`config.mk`:
```
export PLATFORM = ihp-sg13g2
export DESIGN_NAME = perf_event_counter
export DESIGN_NICKNAME = d
export VERILOG_FILES = /design/src/rtl/perf_event_counter.sv
export SDC_FILE = /design/constraint.sdc
export NUM_CORES = 1
export LEC_CHECK = 0
export ABC_AREA = 0
export ABC_CLOCK_PERIOD_IN_PS = 9800
export BUFFER_PORTS_ARGS = -buffer_cell sg13g2_buf_2
export CAP_MARGIN = 20
export CORE_ASPECT_RATIO = 0.5
export CORE_MARGIN = 35
export CORE_UTILIZATION = 55
export DETAILED_ROUTE_END_ITERATION = 12
export MAX_ROUTING_LAYER = Metal4
export PLACE_DENSITY = 0.76
export REMOVE_ABC_BUFFERS = 1
export SLEW_MARGIN = 30
export SYNTH_ARGS = -nofsm -noshare
export SYNTH_HDL_FRONTEND = slang
export SYNTH_SLANG_ARGS = --single-unit
```
`constraint.sdc`:
```
create_clock -name clk_i -period 9.8 [get_ports clk_i]
set_input_delay 1.96 -clock clk_i [delete_from_list [all_inputs] [get_ports clk_i]]
set_output_delay 1.96 -clock clk_i [all_outputs]
set_load 0.01 [all_outputs]
```
`src/rtl/perf_event_counter.sv`:
```
// Performance-event counter bank: per-channel event counts plus run-cycle count, atomic snapshot, shadow read port.
// Latency: events reach the live counters 1 edge later; snapshot 1 edge; read data/ack 1 cycle after request.
// No backpressure: every read request is acked next cycle. Optional macro PERF_SATURATE_EN selects saturating counters.
module perf_event_counter #(
   parameter int NUM_CH      = 4,
   parameter int CNT_W       = 32,
   parameter int CYCLE_LIMIT = 30,
   localparam int SEL_W      = $clog2(NUM_CH + 1)
) (
   input  logic              clk_i,
   input  logic              rst_i,
   input  logic              start_i,
   input  logic [NUM_CH-1:0] event_i,
   input  logic              clr_i,
   input  logic              snap_i,
   input  logic              rd_req_i,
   input  logic [SEL_W-1:0]  rd_sel_i,
   output logic              rd_ack_o,
   output logic [CNT_W-1:0]  rd_data_o,
   output logic              rd_err_o,
   output logic [NUM_CH-1:0] ovf_o,
   output logic              done_o
);

   localparam logic [CNT_W-1:0] ONES      = {CNT_W{1'b1}};
   localparam logic [CNT_W-1:0] ONE       = CNT_W'(1);
   localparam bit               HAS_LIMIT = (CYCLE_LIMIT != 0);
   localparam logic [CNT_W-1:0] LIMIT_M1  = CNT_W'(CYCLE_LIMIT - 1);

   logic [CNT_W-1:0]  cnt_q [NUM_CH];
   logic [CNT_W-1:0]  cnt_d [NUM_CH];
   logic [CNT_W-1:0]  cyc_q, cyc_d;
   logic [NUM_CH-1:0] ovf_q, ovf_d;
   logic              done_q, done_d;
   logic [CNT_W-1:0]  shd_q [NUM_CH+1];
   logic [CNT_W-1:0]  shd_d [NUM_CH+1];
   logic              rd_ack_q, rd_ack_d;
   logic [CNT_W-1:0]  rd_data_q, rd_data_d;
   logic              rd_err_q, rd_err_d;
   logic              active;

   // Live counter next state: clear beats counting; counting only while started and budget not reached.
   always_comb begin
      active = start_i & ~done_q;
      cnt_d  = cnt_q;
      cyc_d  = cyc_q;
      ovf_d  = ovf_q;
      done_d = done_q;
      if (clr_i) begin
         for (int k = 0; k < NUM_CH; k++) begin
            cnt_d[k] = '0;
         end
         cyc_d  = '0;
         ovf_d  = '0;
         done_d = 1'b0;
      end else if (active) begin
         for (int k = 0; k < NUM_CH; k++) begin
            if (event_i[k]) begin
               if (cnt_q[k] == ONES) begin
                  ovf_d[k] = 1'b1;
`ifdef PERF_SATURATE_EN
                  cnt_d[k] = ONES;
`else
                  cnt_d[k] = '0;
`endif
               end else begin
                  cnt_d[k] = cnt_q[k] + ONE;
               end
            end
         end
         if (cyc_q == ONES) begin
`ifdef PERF_SATURATE_EN
            cyc_d = ONES;
`else
            cyc_d = '0;
`endif
         end else begin
            cyc_d = cyc_q + ONE;
         end
         if (HAS_LIMIT && (cyc_q == LIMIT_M1)) begin
            done_d = 1'b1;
         end
      end
   end

   // Shadow capture takes the pre-edge live values, so same-cycle increments and clears are excluded.
   always_comb begin
      shd_d = shd_q;
      if (snap_i) begin
         for (int k = 0; k < NUM_CH; k++) begin
            shd_d[k] = cnt_q[k];
         end
         shd_d[NUM_CH] = cyc_q;
      end
   end

   // Read port: ack pulses one cycle per request; data and error hold until the next ack.
   always_comb begin
      rd_ack_d  = rd_req_i;
      rd_data_d = rd_data_q;
      rd_err_d  = rd_err_q;
      if (rd_req_i) begin
         if (int'(rd_sel_i) <= NUM_CH) begin
            rd_data_d = shd_q[rd_sel_i];
            rd_err_d  = 1'b0;
         end else begin
            rd_data_d = '0;
            rd_err_d  = 1'b1;
         end
      end
   end

   // State registers; reset clears everything including shadows and the read outputs.
   always_ff @(posedge clk_i or posedge rst_i) begin
      if (rst_i) begin
         for (int k = 0; k < NUM_CH; k++) begin
            cnt_q[k] <= '0;
         end
         for (int k = 0; k <= NUM_CH; k++) begin
            shd_q[k] <= '0;
         end
         cyc_q     <= '0;
         ovf_q     <= '0;
         done_q    <= 1'b0;
         rd_ack_q  <= 1'b0;
         rd_data_q <= '0;
         rd_err_q  <= 1'b0;
      end else begin
         cnt_q     <= cnt_d;
         shd_q     <= shd_d;
         cyc_q     <= cyc_d;
         ovf_q     <= ovf_d;
         done_q    <= done_d;
         rd_ack_q  <= rd_ack_d;
         rd_data_q <= rd_data_d;
         rd_err_q  <= rd_err_d;
      end
   end

   assign rd_ack_o  = rd_ack_q;
   assign rd_data_o = rd_data_q;
   assign rd_err_o  = rd_err_q;
   assign ovf_o     = ovf_q;
   assign done_o    = done_q;

endmodule

```
==> results_dict.tcl, run 1 <==
set metrics [dict create \
    outcome "finished, final reports clean" \
    firstDrtPassIters 5 \
    slew_viol_final 0 \
    final_cells 1558 \
    first_iter_violations 423 \
    cts.clk_slew.worst_paths_ps 20 \
    crit_chain "buf_2 > nand2b_1 > buf_1 > buf_1 > buf_1 > nor2_1 > nand4_1 > buf_1 > buf_1 > or3_1 > a21oi_1" \
    period_share 0.376 \
    synthSimpleGateAreaFrac 0.142 \
    grt_usage 0.100 \
    top_usage_layer "Metal2" \
    syn2layout_area_growth_pct 11.3 \
    max_freq_ghz 0.271 \
    cts_hold_buffers 0 \
    final_cell_mix "dfrbpq_1 (359), nor2_1 (194), mux2_1 (163)" \
    crit_fanout 8 \
    maxCapViolCount 0 \
    power_density_nw_per_um2 102 \
    crit_path_start_kind "primary input" \
    grt_max_degree 9 \
    die_area_sq_um 94000 \
    final_util 0.637 \
    placed_area_sq_um 30700 \
    postSynthCellCount 1397 \
    metal3_usage 0.119 \
    layout-drive-gt1-share 0.0745 \
    path_delay_family "buffers and inverters" \
    p_leak_nw 1420 \
    num_io_pins 52 \
    drv_fanout 0 \
    grt_antenna_before_repair 0 \
    ctsLongestPathBuffers 3 \
    die_w_microns 400 \
    pre_cts_slack_ps 5870 \
    wirelength_mm 52.9 \
    gr-usage-metal4 0.000893 \
    nNetsFinal 1569 \
    yosysSeqAreaShare 0.587 \
    core-area_sq_um 52400 \
    place_congestion 0.562 \
    grt_pass1_wl_mm 82.7 \
    slowest_stage "nand4_1" \
    num_rows 42 \
    critPathBufInv 6 \
    clk_latency_ps 270 \
    grt_remaining_overflow 0 \
    wl_per_cell_microns 33.9 \
    required_ps 9940 \
    grt_setup_unrepaired "no" \
    fillers 2346 \
    drc 0 \
    clock-sinks 359 \
    whs_ps 288 \
    finClkSkew_ps 4.38 \
    initial_core_util 0.572 \
    ys_ff_latch 359 \
    num_antenna_cells 0 \
    first_global_vias 11500 \
    synth_comb_area_leader "simple AND/OR/NAND/NOR gates" \
    cts.repair.resized 0 \
    regArea_sq_um 17600 \
    ys_warn_count 1 \
    cts_buffers 54 \
    cts_tree "built" \
    critPathCaptureType "flop" \
    taps 0 \
    worstMarginPinSlew_ps 791 \
    routed_via_density 6.98 \
    min_path_type "reg2reg" \
    netlist_area_sq_um 29900 \
    h-tree-depth 3 \
    period_needed_ps 3690 \
    metal2_usage 0.175 \
    relSlewSlack 0.685 \
    yosysUniqueCellTypes 32 \
    finalHoldViolations 0 \
    ctsRootBufferMaster "buf_16" \
    num_vias 10900 \
    synthMuxAreaShare 0.140 \
    setup_tns_ps 0 \
    ant_nets 0 \
    design_area_sq_um 33300 \
    slowest_delay_ps 390 \
    synth-xor-area-share 0.0684 \
    die_y_microns 235 \
    ir_drop_mv 1.69 \
    crit_top_cell "buf_1" \
    multi_input_area_sq_um 11400 \
    post-cts-setup-buffers 0 \
    path_class "in2reg" \
    synth_compound_area_frac 0.0317 \
    syn_avg_cell_area_sq_um 21.4 \
    worstPathArrival_ps 3830 \
    total_power_mw 3.39 \
    dpl.cell_count 1500 \
    finalSetupViolCount 0 \
    dp_hpwl_mm 39.7 \
    setup_ws_ps 6110 \
    io_buffers 51 \
    layout_commonest_cell "dfrbpq_1" \
]
-- sequential cells by signal (all words and copies together), names as in the netlist --
register	count
rd_data_o	32
shd_q	160
cnt_q	128
ovf_o	4
rd_ack_o	1
done_o	1
rd_err_o	1
cyc_q	32
-- layer usage --
| layer | up-vias | wire length [microns] |
|---|---|---|
| Metal3 | 187 | 24000 |
| Metal4 | 0 | 1090 |
| Metal5 | - | 0 |
| Metal1 | 5515 | - |
| Metal2 | 5167 | 27800 |
-- worst register-to-register path: stages (launching register included) --
cell	delay [ps]
dfrbpq_1	200
nand2b_1	180
buf_1	170
buf_1	130
buf_1	180
nor2_1	150
nand4_1	390
buf_1	250
buf_1	150
or3_1	170
a21oi_1	70
-- area by class of cell --
class                   count  area share
repair buffers            207      0.0479
multi-input cells         915       0.344
inverters                  19     0.00310
flip-flops and latches    359       0.528
clock buffers              57      0.0776
clock inverters             1    0.000163
-- cell usage after synthesis --
cell type | instances | share of area
nor4_1 | 15 | 0.0055
nor4_2 | 6 | 0.0044
or2_1 | 1 | 0.00030
o21ai_1 | 18 | 0.0055
dfrbpq_1 | 359 | 0.59
nand2b_1 | 7 | 0.0021
nor2b_1 | 10 | 0.0030
buf_2 | 7 | 0.0021
and3_1 | 5 | 0.0021
mux2_2 | 1 | 0.00067
nand3_1 | 58 | 0.018
and2_1 | 19 | 0.0058
nand3b_1 | 1 | 0.00042
xor2_1 | 104 | 0.050
buf_4 | 2 | 0.00097
and4_1 | 9 | 0.0044
mux4_1 | 32 | 0.041
nand4_1 | 60 | 0.022
buf_8 | 1 | 0.00079
buf_1 | 94 | 0.023
xnor2_1 | 37 | 0.018
mux2_1 | 163 | 0.099
nor3_1 | 22 | 0.0067
a21oi_1 | 47 | 0.014
or4_1 | 3 | 0.0015
inv_1 | 19 | 0.0035
nand2_1 | 55 | 0.013
or3_1 | 14 | 0.0059
or2_2 | 1 | 0.00036
a22oi_1 | 32 | 0.012
nor2_1 | 194 | 0.047
a21o_1 | 1 | 0.00042
-- final timing paths --
| kind | to | slack [ps] | startpoint | depth (start not counted) |
|---|---|---|---|---|
| min in group asynchronous | cnt_q[108]$_DFFE_PP0P_ | 2110 | rst_i | 3 |
| min reg2reg | rd_err_o$_DFFE_PP0P_ | 290 | rd_err_o$_DFFE_PP0P_ | 2 |
| max in group asynchronous | rd_data_o[14]$_DFFE_PP0P_ | 6270 | rst_i | 9 |
| min | rd_err_o$_DFFE_PP0P_ | 290 | rd_err_o$_DFFE_PP0P_ | 2 |
| max | cnt_q[123]$_DFFE_PP0P_ | 6110 | start_i | 11 |
| max reg2reg | cnt_q[123]$_DFFE_PP0P_ | 7640 | done_o$_DFFE_PP0P_ | 10 |
-- power by group --
part | internal (mW) | switching [mW]
Sequential | 2.00 | 0.00711
Clock | 0.846 | 0.429
Combinational | 0.0474 | 0.0600
Total | 2.89 | 0.497
-- logic make-up (layout without fill, tap and decap cells) --
logic type / after synthesis / in the layout
flops: 359 / 359
buf+inv: 123 / 284
mux: 196 / 196
xor+xnor: 141 / 141
compound gates: 98 / 98
simple gates: 480 / 480
Note: power is estimated with default switching activity, not from simulation.
==> inputs of run 2 (changes only) <==
--- a/config.mk
+++ b/config.mk
@@ -6,7 +6,7 @@
 export NUM_CORES = 1
 export LEC_CHECK = 0
 export ABC_AREA = 0
-export ABC_CLOCK_PERIOD_IN_PS = 9800
+export ABC_CLOCK_PERIOD_IN_PS = 3100
 export BUFFER_PORTS_ARGS = -buffer_cell sg13g2_buf_2
 export CAP_MARGIN = 20
 export CORE_ASPECT_RATIO = 0.5
@@ -14,7 +14,7 @@
 export CORE_UTILIZATION = 55
 export DETAILED_ROUTE_END_ITERATION = 12
 export MAX_ROUTING_LAYER = Metal4
-export PLACE_DENSITY = 0.76
+export PLACE_DENSITY = 0.79
 export REMOVE_ABC_BUFFERS = 1
 export SLEW_MARGIN = 30
 export SYNTH_ARGS = -nofsm -noshare
==> constraint.sdc (replaced) <==
create_clock -name clk_i -period 3.1 [get_ports clk_i]
set_input_delay 0.62 -clock clk_i [delete_from_list [all_inputs] [get_ports clk_i]]
set_output_delay 0.62 -clock clk_i [all_outputs]
set_load 0.01 [all_outputs]
==> run 2 against run 1 <==
Wire length up 1.9%. Cell area is 0.27% higher. Final cell count rose by 0.51%. Global-route usage grew 0.25 points. First-iteration DRC count grew 17%. Highest routed layer unchanged.
==> results_dict.tcl, run 2 (synthesis gave the netlist of run 1 again) <==
set metrics [dict create \
    outcome "finished, final reports clean" \
    finalHoldViolations 0 \
    fillers 2305 \
    finClkSkew_ps 6.59 \
    num_io_pins 52 \
    dp_hpwl_mm 40.9 \
    grt_remaining_overflow 0 \
    total_power_mw 10.7 \
    slew_viol_final 0 \
    final_cell_mix "dfrbpq_1 (359), nor2_1 (194), mux2_1 (163)" \
    taps 0 \
    crit_chain "nand4_1 > nor3_1 > nand4_1 > buf_1 > buf_1 > or3_1 > a21oi_1" \
    critPathCaptureType "flop" \
    ant_nets 0 \
    design_area_sq_um 33400 \
    final_cells 1566 \
    finalSetupViolCount 0 \
    cts_tree "built" \
    path_class "reg2reg" \
    grt_antenna_before_repair 0 \
    largest_register_ffs 160 \
    whs_ps 294 \
    firstDrtPassIters 5 \
    h-tree-depth 3 \
    setup_ws_ps 909 \
    num_rows 42 \
    path_delay_family "simple AND/OR/NAND/NOR gates" \
    core-area_sq_um 52400 \
    clk_latency_ps 270 \
    setup_tns_ps 0 \
    period_needed_ps 2190 \
    slowest_stage "nand4_1" \
    die_area_sq_um 94000 \
    io_buffers 51 \
    cts_hold_buffers 0 \
    period_share 0.707 \
    first_iter_violations 493 \
    reg_top3 "shd_q: 160 flops, cnt_q: 128 flops" \
    pre_cts_slack_ps 729 \
    num_vias 10900 \
    die_y_microns 235 \
    post-cts-setup-buffers 0 \
    clock-sinks 359 \
    nNetsFinal 1577 \
    worstPathArrival_ps 2330 \
    relSlewSlack 0.673 \
    first_global_vias 11500 \
    cts_buffers 54 \
    wirelength_mm 53.9 \
    layout-drive-gt1-share 0.0785 \
    place_congestion 0.562 \
    ctsRootBufferMaster "buf_16" \
    ir_drop_mv 4.06 \
    cts.repair.resized 0 \
    drc 0 \
    grt_usage 0.102 \
    largest-register "shd_q" \
    wl_per_cell_microns 34.4 \
    die_w_microns 400 \
    syn2layout_area_growth_pct 11.6 \
    grt_pass1_wl_mm 84.5 \
    final_util 0.638 \
    grt_setup_unrepaired "no" \
    grt_max_degree 9 \
    num_antenna_cells 0 \
    maxCapViolCount 0 \
    placed_area_sq_um 30800 \
    power_density_nw_per_um2 320 \
    drv_fanout 0 \
    crit_fanout 6 \
    crit_path_start_kind "flop" \
    critPathBufInv 2 \
    worstMarginPinSlew_ps 821 \
    routed_via_density 6.96 \
    p_leak_nw 1420 \
    required_ps 3240 \
    dpl.cell_count 1508 \
    slowest_delay_ps 570 \
    max_freq_ghz 0.456 \
    cts.clk_slew.worst_paths_ps 20 \
    ctsLongestPathBuffers 3 \
    layout_commonest_cell "dfrbpq_1" \
    initial_core_util 0.572 \
    min_path_type "reg2reg" \
]
[run 2: changes by cell type in the layout (fill, tap and decap cells not counted)]
cell   before  now
buf_2      51   56
buf_8       0    1
buf_1     156  157
buf_4       0    1
[run 2: cell type report]
cell class,count,area [sq um],area share
Sequential cell,359,17600,0.526
Clock buffer,57,2590,0.0774
Timing Repair Buffer,215,1690,0.0504
Clock inverter,1,5.44,0.000163
Inverter,19,103,0.00309
Multi-Input combinational cell,915,11400,0.343
[run 2: power breakdown]
group / internal [mW] / total, mW / switching (mW)
clock: 2.67 / 4.01 / 1.33
sequential: 6.33 / 6.35 / 0.0237
combinational: 0.153 / 0.351 / 0.197
total: 9.15 / 10.7 / 1.55
[run 2: path summary, 6_finish.rpt]
check	startpoint	end	slack (ps)	depth (start not counted)
setup reg to reg	cnt_q[102]$_DFFE_PP0P_	cnt_q[122]$_DFFE_PP0P_	910	7
hold reg to reg	rd_data_o[6]$_DFFE_PP0P_	rd_data_o[6]$_DFFE_PP0P_	290	2
hold / removal	rd_data_o[6]$_DFFE_PP0P_	rd_data_o[6]$_DFFE_PP0P_	290	2
setup / recovery	cnt_q[102]$_DFFE_PP0P_	cnt_q[122]$_DFFE_PP0P_	910	7
min in group asynchronous	rst_i	cnt_q[40]$_DFFE_PP0P_	820	2
max in group asynchronous	rst_i	ovf_o[2]$_DFFE_PP0P_	1480	6
[run 2: worst min-delay path: cells and delay by family, from the launching register on]
kind	cells	cell delay, ps
DFF	1	170
and+or+nand+nor	1	50
AOI/OAI and AO/OA	1	30
[run 2: routing by layer]
metal | global-route usage | up-vias | wire (microns) | share of wire
Metal1 | - | 5544 | - | -
Metal2 | 0.180 | 5153 | 28400 | 0.53
Metal3 | 0.121 | 202 | 24300 | 0.45
Metal4 | 0.00116 | 0 | 1130 | 0.021
Metal5 | - | - | 0 | 0
